$ cat src/rtl/cpu_sequencer.sv
// cpu_sequencer: multi-cycle instruction sequencer for a small CPU.
// Walks each instruction through FETCH, DECODE, EXEC or MEM, and WB over a
// single shared memory port, with a timeout that parks the sequencer in FAULT.
//
// Ports:
//   clk, reset_n          - system clock, synchronous active-low reset
//   run                   - enable instruction sequencing
//   opcode, dec_*         - instruction opcode and decoder controls, captured in DECODE
//   mem_ready             - shared memory acknowledge (only looked at in FETCH/MEM)
//   mem_req/mem_we/mem_sel - memory request, write enable, select (0 instr, 1 data)
//   ir_load, rf_we, nz_we, pc_we - single-cycle strobes
//   state, busy, fault, instr_count - status
module cpu_sequencer #(
  parameter int unsigned MEM_TIMEOUT = 16
) (
  input  logic        clk,
  input  logic        reset_n,
  input  logic        run,
  input  logic [4:0]  opcode,
  input  logic        dec_RegWrite,
  input  logic        dec_MemWrite,
  input  logic        dec_mem_sel,
  input  logic        dec_NZ,
  input  logic        dec_pc_enable,
  input  logic        mem_ready,
  output logic        mem_req,
  output logic        mem_we,
  output logic        mem_sel,
  output logic        ir_load,
  output logic        rf_we,
  output logic        nz_we,
  output logic        pc_we,
  output logic [2:0]  state,
  output logic        busy,
  output logic        fault,
  output logic [15:0] instr_count
);

  typedef enum logic [2:0] {
    StIdle   = 3'd0,
    StFetch  = 3'd1,
    StDecode = 3'd2,
    StExec   = 3'd3,
    StMem    = 3'd4,
    StWb     = 3'd5,
    StFault  = 3'd6
  } state_e;

  localparam logic [7:0] WaitLast = 8'(MEM_TIMEOUT - 1);

  state_e      state_q, state_d;
  logic [7:0]  wait_q, wait_d;
  logic [15:0] instr_count_q, instr_count_d;
  logic [4:0]  opcode_q, opcode_d;
  logic        reg_write_q, reg_write_d;
  logic        mem_write_q, mem_write_d;
  logic        mem_sel_q, mem_sel_d;
  logic        nz_q, nz_d;
  logic        pc_enable_q, pc_enable_d;
  logic        timed_out;

  // Last permitted wait cycle with still no acknowledge.
  assign timed_out = (wait_q == WaitLast) && !mem_ready;

  always_comb begin
    state_d       = state_q;
    wait_d        = wait_q;
    instr_count_d = instr_count_q;
    opcode_d      = opcode_q;
    reg_write_d   = reg_write_q;
    mem_write_d   = mem_write_q;
    mem_sel_d     = mem_sel_q;
    nz_d          = nz_q;
    pc_enable_d   = pc_enable_q;
    case (state_q)
      StIdle: begin
        if (run) begin
          state_d = StFetch;
          wait_d  = '0;
        end
      end
      StFetch: begin
        if (mem_ready) begin
          state_d = StDecode;
        end else begin
          wait_d = wait_q + 8'd1;
          if (timed_out) state_d = StFault;
        end
      end
      StDecode: begin
        // Snapshot the decode so later input changes cannot disturb this instruction.
        opcode_d    = opcode;
        reg_write_d = dec_RegWrite;
        mem_write_d = dec_MemWrite;
        mem_sel_d   = dec_mem_sel;
        nz_d        = dec_NZ;
        pc_enable_d = dec_pc_enable;
        if (dec_mem_sel || dec_MemWrite) begin
          state_d = StMem;
          wait_d  = '0;
        end else begin
          state_d = StExec;
        end
      end
      StExec: state_d = StWb;
      StMem: begin
        if (mem_ready) begin
          state_d = StWb;
        end else begin
          wait_d = wait_q + 8'd1;
          if (timed_out) state_d = StFault;
        end
      end
      StWb: begin
        instr_count_d = instr_count_q + 16'd1;
        if (run) begin
          state_d = StFetch;
          wait_d  = '0;
        end else begin
          state_d = StIdle;
        end
      end
      StFault: state_d = StFault;
      default: state_d = StIdle;
    endcase
  end

  always_ff @(posedge clk) begin
    if (!reset_n) begin
      state_q       <= StIdle;
      wait_q        <= '0;
      instr_count_q <= '0;
      opcode_q      <= '0;
      reg_write_q   <= 1'b0;
      mem_write_q   <= 1'b0;
      mem_sel_q     <= 1'b0;
      nz_q          <= 1'b0;
      pc_enable_q   <= 1'b0;
    end else begin
      state_q       <= state_d;
      wait_q        <= wait_d;
      instr_count_q <= instr_count_d;
      opcode_q      <= opcode_d;
      reg_write_q   <= reg_write_d;
      mem_write_q   <= mem_write_d;
      mem_sel_q     <= mem_sel_d;
      nz_q          <= nz_d;
      pc_enable_q   <= pc_enable_d;
    end
  end

  // ir_load follows mem_ready combinationally so the IR captures in the ack cycle.
  always_comb begin
    mem_req = 1'b0;
    mem_we  = 1'b0;
    mem_sel = 1'b0;
    ir_load = 1'b0;
    rf_we   = 1'b0;
    nz_we   = 1'b0;
    pc_we   = 1'b0;
    case (state_q)
      StFetch: begin
        mem_req = 1'b1;
        ir_load = mem_ready;
      end
      StMem: begin
        mem_req = 1'b1;
        mem_sel = 1'b1;
        mem_we  = mem_write_q;
      end
      StWb: begin
        rf_we = reg_write_q;
        nz_we = nz_q;
        pc_we = pc_enable_q;
      end
      default: ;
    endcase
  end

  assign state       = state_q;
  assign busy        = (state_q != StIdle) && (state_q != StFault);
  assign fault       = (state_q == StFault);
  assign instr_count = instr_count_q;

  // Captured opcode and data-select are held for the datapath but not used here.
  logic unused_latched;
  assign unused_latched = ^{opcode_q, mem_sel_q};

endmodule

$ cat config.mk
export PLATFORM = ihp-sg13g2
export DESIGN_NAME = cpu_sequencer
export DESIGN_NICKNAME = d
export VERILOG_FILES = /design/src/rtl/cpu_sequencer.sv
export SDC_FILE = /design/constraint.sdc
export NUM_CORES = 1
export LEC_CHECK = 0
export BUFFER_PORTS_ARGS = -buffer_cell sg13g2_buf_1
export CAP_MARGIN = 25
export CORE_ASPECT_RATIO = 1.25
export CORE_MARGIN = 22
export CORE_UTILIZATION = 61
export CTS_BUF_LIST = sg13g2_buf_2 sg13g2_buf_4 sg13g2_buf_8
export DETAILED_ROUTE_END_ITERATION = 10
export MAX_ROUTING_LAYER = Metal4
export PLACE_DENSITY_LB_ADDON = 0.3
export SYNTH_ARGS = -nofsm -noshare
export SYNTH_HDL_FRONTEND = slang
export SYNTH_SLANG_ARGS = --single-unit
export TNS_END_PERCENT = 5
$ cat constraint.sdc
create_clock -name clk -period 3.1 [get_ports clk]
set_input_delay 0.155 -clock clk [delete_from_list [all_inputs] [get_ports clk]]
set_output_delay 0.155 -clock clk [all_outputs]
set_load 0.03 [all_outputs]
==> qor.yml, run 1 <==
grt:
  gr-total-overflow: 0
  grt_usage_pct: 9.248
  grt_max_degree: 9
  grt_pass1_wl_mm: 9.849
  antenna_found_initial: 0
  grt_pass1_vias: 1575
die:
  num_tap_cells: 0
  ios: 42
  core-area_sq_mm: 0.005144
  start_util_pct: 63.03
  dieArea_sq_mm: 0.01371
  die_w_um: 109.2
  row_count: 21
  die_y_um: 125.5
power:
  p_leak_nw: 93.61
  p_per_area_mw_per_mm2: 208.7
  internal_power_uw: 669.0
  pwr-share-clk_pct: 24.7
  switchingPower_uw: 132.8
  sw_frac_of_total_pct: 16.56
  p_comb_share_pct: 6.8
  seqPwrFrac_pct: 68.5
  vdd.ir_drop.worst_mv: 1.795
yosys:
  synthCells: 204
  ys_top_cells_by_count: "dfrbpq_1, nor2_1, and2_1, o21ai_1"
  synth_top_area_share_pct: 46.84
  ys_ff_latch: 31
  yosysMostFrequentCell: "dfrbpq_1"
  synth.avg_cell_area_sq_um: 15.89
  synth_flop_cell: "dfrbpq_1"
  ys_seq_area_share_pct: 46.84
  synth_warnings: 1
  synthTopCellsByArea: "dfrbpq_1, mux2_1, and2_1"
  synth_cell_types: 30
  syn_area_sq_mm: 0.003242
  synth_top_area_cell: "dfrbpq_1"
timing:
  finalHoldViolCount: 0
  slew_headroom_pct: 87.25
  drv_fanout: 0
  skew_ps: 3.804
  drv_slew: 0
  setup_viol: 0
  setup_ws_ps: 1667
  min_period_ps: 1433
  finalSetupTns_ps: 0
  period_share_pct: 46.24
  worst_pin_slew_ps: 319.7
  fmax_mhz: 697.6
  rsz0062_at_grt: "false"
detailed_routing:
  ant_nets: 0
  wl_per_cell_um: 21.67
  route.detailed.drc: 0
  vias: 1571
  metal4_length_um: 210
  drtIter0Drc: 69
  wl_metal3_mm: 2.277
  drt_wl_total_mm: 6.068
  dr.pass1.iters: 4
  metal2_length_mm: 3.580
  routed_via_density: 5.611
cts:
  cts.repair.resized: 0
  cts_max_level: 3
  root_buffer: "buf_4"
  clkLatencyLatePin_ps: 220
  cts.path.max_buffers: 2
  postCtsSetupBuffers: 0
  cts_hold_buffers: 0
  path_clk_slew_ps: 40
  cts_buffers: 9
  cts_tree: "done"
  cts_sinks: 31
layout:
  num-fill-cells: 253
  utilization_pct: 74.71
  drive_gt1_share_pct: 3.929
  multi_input_area_sq_mm: 0.001580
  nets: 295
  final_cell_area_sq_mm: 0.003843
  antennaDiodeCount: 0
  final-seq-area_sq_mm: 0.001519
  area_growth_pct: 18.52
critical_path:
  path_cells: "buf_1, buf_1, nor2b_1, and2_1, and2_1, buf_1"
  worstPathRequired_ps: 2940
  crit_type: "register to output pin"
  critPathMaxFanout: 8
  path_common_cell: "buf_1"
  cpPeakStageDelay_ps: 190
  worstSetupEndpointType: "output pin"
  cp.arrival_ps: 1280
  startpoint_type: "register"
  cp_slowest_cell: "dfrbpq_1"
run:
  max_cap_viol_count: 0
placed_design:
  gp_congestion: 0.6070
  dp_hpwl_mm: 4.731
  io_buffers: 36
  pre_cts_ws_ps: 1762
  detailed_place.area_sq_mm: 0.003707
hold_path:
  hp-class: "input port to register"
status:
  status: "completed"
layout by cell type, fill, tap and decap left out, types with 2 or more instances in the layout:
cell type	instances
or2_1	3
mux2_1	8
buf_4	9
a221oi_1	3
buf_1	46
a22oi_1	3
nor4_1	5
dfrbpq_1	31
o21ai_1	15
nand2_1	13
nand4_1	7
and4_1	2
tiehi	31
nor3_1	5
nor2_1	16
nand3b_1	7
and2_1	15
xor2_1	3
a21o_1	2
inv_1	10
xnor2_1	5
nand2b_1	4
a21oi_1	13
nor2b_1	7
nand3_1	8
or3_1	5
power groups by stage:
stage                     combinational, mW  sequential, mW  clock [mW]
after floorplan                      0.0353           0.556           0
after global placement               0.0524           0.555           0
after detailed placement             0.0535           0.555           0
after CTS                            0.0538           0.549       0.205
after global routing                 0.0605           0.549       0.223
final                                0.0545           0.549       0.198
cells by family (layout without fill, tap and decap cells):
| logic type | Yosys count | after routing | synth area share, % |
|---|---|---|---|
| mux | 8 | 8 | 4.477 |
| flops | 31 | 31 | 46.84 |
| other cells | 1 | 31 | 0.2238 |
| simple gates | 101 | 101 | 29.72 |
| xor+xnor | 8 | 8 | 3.582 |
| compound gates | 36 | 36 | 10.96 |
| buf+inv | 19 | 65 | 4.197 |
critical path, delay by kind of cell (launching register included):
kind	cells	cell delay, ps
DFF	1	190
buffers and inverters	3	450
and+or+nand+nor	3	420
through the flow:
step,power (mW),cells,hold WS [ps]
after CTS,0.8079,280,192.4
after floorplan,0.5915,234,263.9
final,0.8019,280,195.3
after global placement,0.6069,270,315.9
after detailed placement,0.6084,270,324.4
after global routing,0.8325,280,181.4
flip-flops by register name, indices dropped and copies added, names as in the netlist:
name / count
mem_write_q: 1
pc_enable_q: 1
instr_count: 16
state: 3
nz_q: 1
reg_write_q: 1
wait_q: 8
area by class of cell:
type                            count  share of cell area [%]
Multi-Input combinational cell    153                   41.12
Sequential cell                    31                   39.52
Timing Repair Buffer               46                   8.687
Tie cell                           31                   5.855
Clock buffer                        9                   3.399
Inverter                            9                   1.275
Clock inverter                      1                  0.1416
worst paths after layout:
path	start	cells after the start	slack, ps	end
worst max-delay path	state[1]	6	1670	pc_we
worst min-delay path	reset_n	3	200	instr_count[9]
worst max register to register	state[2]	5	1730	instr_count[12]
worst min register to register	instr_count[10]	2	330	instr_count[10]
per-layer routing:
layer	vias up	track usage (%)	share of wire [%]
Metal5	-	-	0
Metal4	0	0.1424	3.5
Metal3	38	7.966	38
Metal2	670	20.11	59
Metal1	863	-	-
(Power assumes the default switching activity.)
==> inputs of run 2 (changes only) <==
--- a/config.mk
+++ b/config.mk
@@ -9,7 +9,7 @@
 export CAP_MARGIN = 25
 export CORE_ASPECT_RATIO = 1.25
 export CORE_MARGIN = 22
-export CORE_UTILIZATION = 61
+export CORE_UTILIZATION = 51
 export CTS_BUF_LIST = sg13g2_buf_2 sg13g2_buf_4 sg13g2_buf_8
 export DETAILED_ROUTE_END_ITERATION = 10
 export MAX_ROUTING_LAYER = Metal4
==> constraint.sdc (replaced) <==
create_clock -name clk -period 1.3 [get_ports clk]
set_input_delay 0.065 -clock clk [delete_from_list [all_inputs] [get_ports clk]]
set_output_delay 0.065 -clock clk [all_outputs]
set_load 0.03 [all_outputs]
==> run 2 against run 1 <==
Combinational power is 150% higher. Global-route usage is 1.4 points lower. Non-clock buffer count is 8 higher. Routed wire length is 2.5% lower. Setup slack worse by 1600 ps. Clock skew hardly changed. Via count is 1.3% higher. Sequential share of layout area is 0.73 points lower. Total power is 140% higher. Critical path type unchanged. Critical endpoint is now mem_we.
==> qor.yml, run 2 (synthesis gave the netlist of run 1 again) <==
die:
  die_y_um: 133.1  # +6.1%
  ios: 42  # unchanged
  dieArea_sq_mm: 0.01535  # +12%
  die_w_um: 115.3  # +5.6%
  start_util_pct: 52.50  # -11 points
  row_count: 23  # +9.5%
  num_tap_cells: 0  # unchanged
  core-area_sq_mm: 0.006176  # +20%
detailed_routing:
  highest_layer: "Metal4"
  drt_wl_total_mm: 5.914  # -2.5%
  drtIter0Drc: 91  # +32%
  ant_nets: 0  # unchanged
  dr.pass1.iters: 4  # unchanged
  wl_per_cell_um: 20.53  # -5.2%
  vias: 1591  # +1.3%
  route.detailed.drc: 0  # unchanged
  metal2_length_mm: 3.338  # -6.8%
  wl_metal3_mm: 2.361  # +3.7%
  metal4_length_um: 215  # +2.4%
  routed_via_density: 5.524  # -1.5%
timing:
  drv_slew: 0  # unchanged
  setup_viol: 0  # unchanged
  skew_ps: 3.424  # -0.3795 ps
  fmax_mhz: 812.5
  slew_headroom_pct: 90.90  # +3.7 points
  period_share_pct: 94.68
  finalHoldViolCount: 0  # unchanged
  rsz0062_at_grt: "true"
  drv_fanout: 0  # unchanged
  min_period_ps: 1231
  worst_pin_slew_ps: 228.1  # -91.60 ps
layout:
  drive_gt1_share_pct: 5.903  # +2.0 points
  most-common-layout-cells: "buf_1, dfrbpq_1, tiehi"
  final-seq-area_sq_mm: 0.001519  # unchanged
  antennaDiodeCount: 0  # unchanged
  largest_reg_flops: 16  # unchanged
  multi_input_area_sq_mm: 0.001588  # +0.46%
  final_cell_area_sq_mm: 0.003915  # +1.9%
  utilization_pct: 63.40  # -11 points
  area_growth_pct: 20.76
  nets: 303  # +2.7%
  num-fill-cells: 335  # +32%
  final_common_cell: "buf_1"
  fin_cells: 288  # +2.9%
critical_path:
  cpPeakStageDelay_ps: 190  # about the same
  worstPathRequired_ps: 1240  # -1700 ps
  worstSetupEndpointType: "output pin"
  crit_type: "register to output pin"
  path_common_cell: "buf_1"
  critPathMaxFanout: 8  # unchanged
  path_cells: "buf_2, buf_1, nor2b_2, nor2b_1, and2_1, buf_1"
  startpoint_type: "register"
  cp.arrival_ps: 1170  # -110 ps
  cp_slowest_cell: "dfrbpq_1"
cts:
  cts_tree: "done"
  cts_max_level: 3  # unchanged
  cts.path.max_buffers: 2  # unchanged
  path_clk_slew_ps: 40  # about the same
  cts_hold_buffers: 0  # unchanged
  cts_buffers: 9  # unchanged
  clkLatencyLatePin_ps: 220  # about the same
  root_buffer: "buf_4"
  cts_sinks: 31  # unchanged
  postCtsSetupBuffers: 0  # unchanged
power:
  p_leak_nw: 154.2  # +65%
  power_mw: 1.926  # +140%
  vdd.ir_drop.worst_mv: 5.796  # +220%
  p_per_area_mw_per_mm2: 491.9  # +140%
placed_design:
  gp_congestion: 0.6206  # +2.2%
  detailed_place.area_sq_mm: 0.003769  # +1.7%
  dp_hpwl_mm: 4.641  # -1.9%
  dp.cells: 278  # +3.0%
  io_buffers: 36  # unchanged
grt:
  gr-total-overflow: 0  # unchanged
  grt_max_degree: 9  # unchanged
  grt_pass1_vias: 1580  # +0.32%
  grt_usage_pct: 7.868  # -1.4 points
  grt_pass1_wl_mm: 9.468  # -3.9%
  antenna_found_initial: 0  # unchanged
hold_path:
  hp-class: "input port to register"
run:
  max_cap_viol_count: 0  # unchanged
status:
  status: "completed"
==> run 2: final cells by class <==
| cell class | count | share of cell area [%] |
|---|---|---|
| repair buffers | 54 | 10.19 |
| inverters | 9 | 1.251 |
| flip-flops and latches | 31 | 38.79 |
| clock inverters | 1 | 0.1390 |
| tie cells | 31 | 5.746 |
| multi-input cells | 153 | 40.55 |
| clock buffers | 9 | 3.336 |
==> run 2: per-layer routing <==
metal	global-route usage, %	up-vias
Metal1	-	881
Metal2	15.73	662
Metal3	7.734	48
Metal4	0.1892	0
Metal5	-	-
==> run 2: what timing repair did <==
item                                    CTS  global route
endpoints found under the setup margin    1             5
pin swaps                                 0             1
resized for setup                         1             3
==> run 2: worst paths after layout <==
kind	from	end	slack [ps]	cells past startpoint
setup / recovery	state[2]	mem_we	70	6
hold / removal	dec_RegWrite	reg_write_q	110	3
setup reg to reg	state[0]	wait_q[6]	140	6
hold reg to reg	instr_count[5]	instr_count[5]	340	2
==> run 2: worst max-delay path: cells and delay by family, from the launching register on <==
| kind | cells | cell delay [ps] |
|---|---|---|
| buf+inv | 3 | 390 |
| flops | 1 | 190 |
| simple gates | 3 | 370 |
==> run 2: metrics by stage <==
stage	setup TNS, ps	setup WS, ps	hold slack (ps)
detailed placement	0	149.0	321.1
floorplan	0	86.06	173.9
CTS	0	22.49	103.8
finish	0	69.19	106.8
global route	-47.50	-24.41	95.76
global placement	0	162.5	316.2
==> run 2: report_power, final <==
part	switching, mW	total (mW)	internal, mW
Sequential	0.00557	1.31	1.30
Combinational	0.0913	0.135	0.0438
Clock	0.229	0.484	0.255
==> inputs of run 3 (changes only) <==
--- a/config.mk
+++ b/config.mk
@@ -5,11 +5,12 @@
 export SDC_FILE = /design/constraint.sdc
 export NUM_CORES = 1
 export LEC_CHECK = 0
+export ABC_AREA = 1
 export BUFFER_PORTS_ARGS = -buffer_cell sg13g2_buf_1
 export CAP_MARGIN = 25
 export CORE_ASPECT_RATIO = 1.25
 export CORE_MARGIN = 22
-export CORE_UTILIZATION = 51
+export CORE_UTILIZATION = 50
 export CTS_BUF_LIST = sg13g2_buf_2 sg13g2_buf_4 sg13g2_buf_8
 export DETAILED_ROUTE_END_ITERATION = 10
 export MAX_ROUTING_LAYER = Metal4
==> run 3 against run 2 <==
The run now ends with negative setup slack unresolved. Die area down 5.2%. Global-route usage is 0.11 points lower. Total power up 10%. Maximum frequency decreased by 7.3%. Sequential share of layout area rose by 1.9 points. Setup slack worse by 97 ps. Register-to-register slack worse by 170 ps. Critical path depth up 3. Sequential power is essentially flat. Cell count is 2.8% higher. Largest power group unchanged. Sequential cell count unchanged. Largest cell class is now flip-flops and latches. Non-clock buffer count grew 1.
==> qor.yml, run 3 <==
yosys:
  synth_cell_types: 23  # -23%
  synth_flop_cell: "dfrbpq_1"
  synth_top_area_share_pct: 51.92  # +5.1 points
  ys_seq_area_share_pct: 51.92  # +5.1 points
  ys_ff_latch: 31  # unchanged
  synthTopCellsByArea: "dfrbpq_1, nor2_1, nor3_1"
  yosysMostFrequentCell: "nor2_1"
  ys_top_cells_by_count: "nor2_1, dfrbpq_1, inv_1"
  synthCells: 200  # -2.0%
  synth_warnings: 1  # unchanged
  syn_area_sq_mm: 0.002925  # -9.8%
  synth.avg_cell_area_sq_um: 14.62  # -8.0%
  synth_top_area_cell: "dfrbpq_1"
cts:
  cts_max_level: 3  # unchanged
  cts_sinks: 31  # unchanged
  path_clk_slew_ps: 40  # about the same
  cts_tree: "done"
  cts.path.max_buffers: 2  # unchanged
  clkLatencyLatePin_ps: 220  # about the same
  cts_hold_buffers: 0  # unchanged
  root_buffer: "buf_4"
  cts_buffers: 9  # unchanged
layout:
  antennaDiodeCount: 0  # unchanged
  final_common_cell: "buf_1"
  largest_reg_flops: 16  # unchanged
  drive_gt1_share_pct: 15.20  # +9.3 points
  utilization_pct: 66.39  # +3.0 points
  most-common-layout-cells: "buf_1, nor2_1, tiehi"
  nets: 307  # +1.3%
  final_cell_area_sq_mm: 0.003763  # -3.9%
  area_growth_pct: 28.66
detailed_routing:
  wl_per_cell_um: 18.05  # -12%
  drt_wl_total_mm: 5.342  # -9.7%
  dr.pass1.iters: 4  # unchanged
  vias: 1515  # -4.8%
  route.detailed.drc: 0  # unchanged
  routed_via_density: 5.118  # -7.4%
  wl_metal3_mm: 2.148  # -9.0%
  metal2_length_mm: 3.045  # -8.8%
  drtIter0Drc: 59  # -35%
  metal4_length_um: 149  # -31%
  ant_nets: 0  # unchanged
die:
  ios: 42  # unchanged
  die_w_um: 112.4  # -2.5%
  num_tap_cells: 0  # unchanged
  dieArea_sq_mm: 0.01456  # -5.2%
  start_util_pct: 51.60  # -0.90 points
  row_count: 22  # -4.3%
  core-area_sq_mm: 0.005668  # -8.2%
  die_y_um: 129.5  # -2.7%
placed_design:
  gp_congestion: 0.6157  # -0.79%
  io_buffers: 36  # unchanged
  dp_hpwl_mm: 4.150  # -11%
  pre_cts_ws_ps: -54.41  # -203.4 ps
  detailed_place.area_sq_mm: 0.003529  # -6.4%
grt:
  grt_pass1_vias: 1500  # -5.1%
  grt_max_degree: 9  # unchanged
  gr-total-overflow: 0  # unchanged
  grt_usage_pct: 7.760  # -0.11 points
  antenna_found_initial: 0  # unchanged
  grt_pass1_wl_mm: 8.640  # -8.7%
timing:
  finalHoldViolCount: 0  # unchanged
  period_share_pct: 102.2  # +7.5 points
  drv_fanout: 0  # unchanged
  finalSetupTns_ps: -28.03  # -28.03 ps
  skew_ps: 4.781  # +1.356 ps
  min_period_ps: 1328  # +97.22 ps
  setup_ws_ps: -28.03  # -97.22 ps
  setup_viol: 1  # +1
  fmax_mhz: 753.0  # -7.3%
  hold_ws_ps: 62.26  # -44.53 ps
  drv_slew: 0  # unchanged
  slew_headroom_pct: 92.91  # +2.0 points
  rsz0062_at_grt: "true"
  worst_pin_slew_ps: 177.9  # -50.18 ps
status:
  violations: "negative setup slack"
  status: "finished with violations"
run:
  max_cap_viol_count: 0  # unchanged
critical_path:
  cp_slowest_cell: "dfrbpq_2"
  cpPeakStageDelay_ps: 190  # about the same
  path_cells: "nand2_2, nor3_2, nand4_1, nor3_2, nand4_1, nor3_2, nand2_2, nand2b_2, nor2b_2"
  worstPathRequired_ps: 1400  # +160 ps
  path_common_cell: "nor3_2"
  cp.arrival_ps: 1430  # +260 ps
  crit_type: "register to register"
  worstSetupEndpointType: "register"
  critPathMaxFanout: 4  # -4
  startpoint_type: "register"
power:
  p_per_area_mw_per_mm2: 563.9  # +15%
  p_leak_nw: 127.5  # -17%
  vdd.ir_drop.worst_mv: 5.353  # -7.6%
hold_path:
  hp-class: "input port to register"
-- run 3: worst paths after layout --
path	cells past startpoint	slack (ps)	from	to
setup / recovery	9	-30	instr_count[1]	instr_count[15]
hold / removal	3	60	dec_RegWrite	reg_write_q
setup reg to reg	9	-30	instr_count[1]	instr_count[15]
hold reg to reg	2	290	pc_enable_q	pc_enable_q
-- run 3: repair_timing --
action                                  4_1_cts  5_1_grt
resized for setup                             2        9
pin swaps                                     2        2
endpoints found under the setup margin        3       13
setup buffers                                 1        1
-- run 3: worst max-delay path, delay by kind of cell (launching register included) --
kind	cells	cell delay [ps]
simple gates	9	1040
flops	1	190
-- run 3: layout make-up --
| type | count | area, sq um |
|---|---|---|
| Sequential cell | 31 | 1531 |
| Tie cell | 31 | 225.0 |
| Fill cell | 317 | 1905 |
| Clock buffer | 13 | 166.9 |
| Timing Repair Buffer | 55 | 404.6 |
| Multi-Input combinational cell | 131 | 1214 |
| Clock inverter | 1 | 5.443 |
| Inverter | 34 | 215.9 |
-- run 3: cells by family after synthesis --
logic type / after synthesis / share of synthesized area (%)
AOI/OAI and AO/OA: 30 / 9.491
buffers and inverters: 37 / 8.002
other: 1 / 0.2481
and+or+nand+nor: 101 / 30.33
DFF: 31 / 51.92
-- run 3: where the power goes --
part / switching (mW) / internal (mW)
sequential: 0.0159 / 1.33
clock: 0.228 / 0.313
combinational: 0.161 / 0.0762
-- run 3: metrics by stage --
step	std cells	power (mW)
global route	296	2.212
global placement	280	1.590
floorplan	230	1.519
finish	296	2.122
detailed placement	280	1.591
CTS	295	2.140
-- run 3: layer usage --
| layer | GRT usage (%) | share of wire, % |
|---|---|---|
| Metal2 | 16.23 | 57 |
| Metal3 | 7.246 | 40 |
| Metal4 | 0 | 2.8 |
| Metal5 | - | 0 |
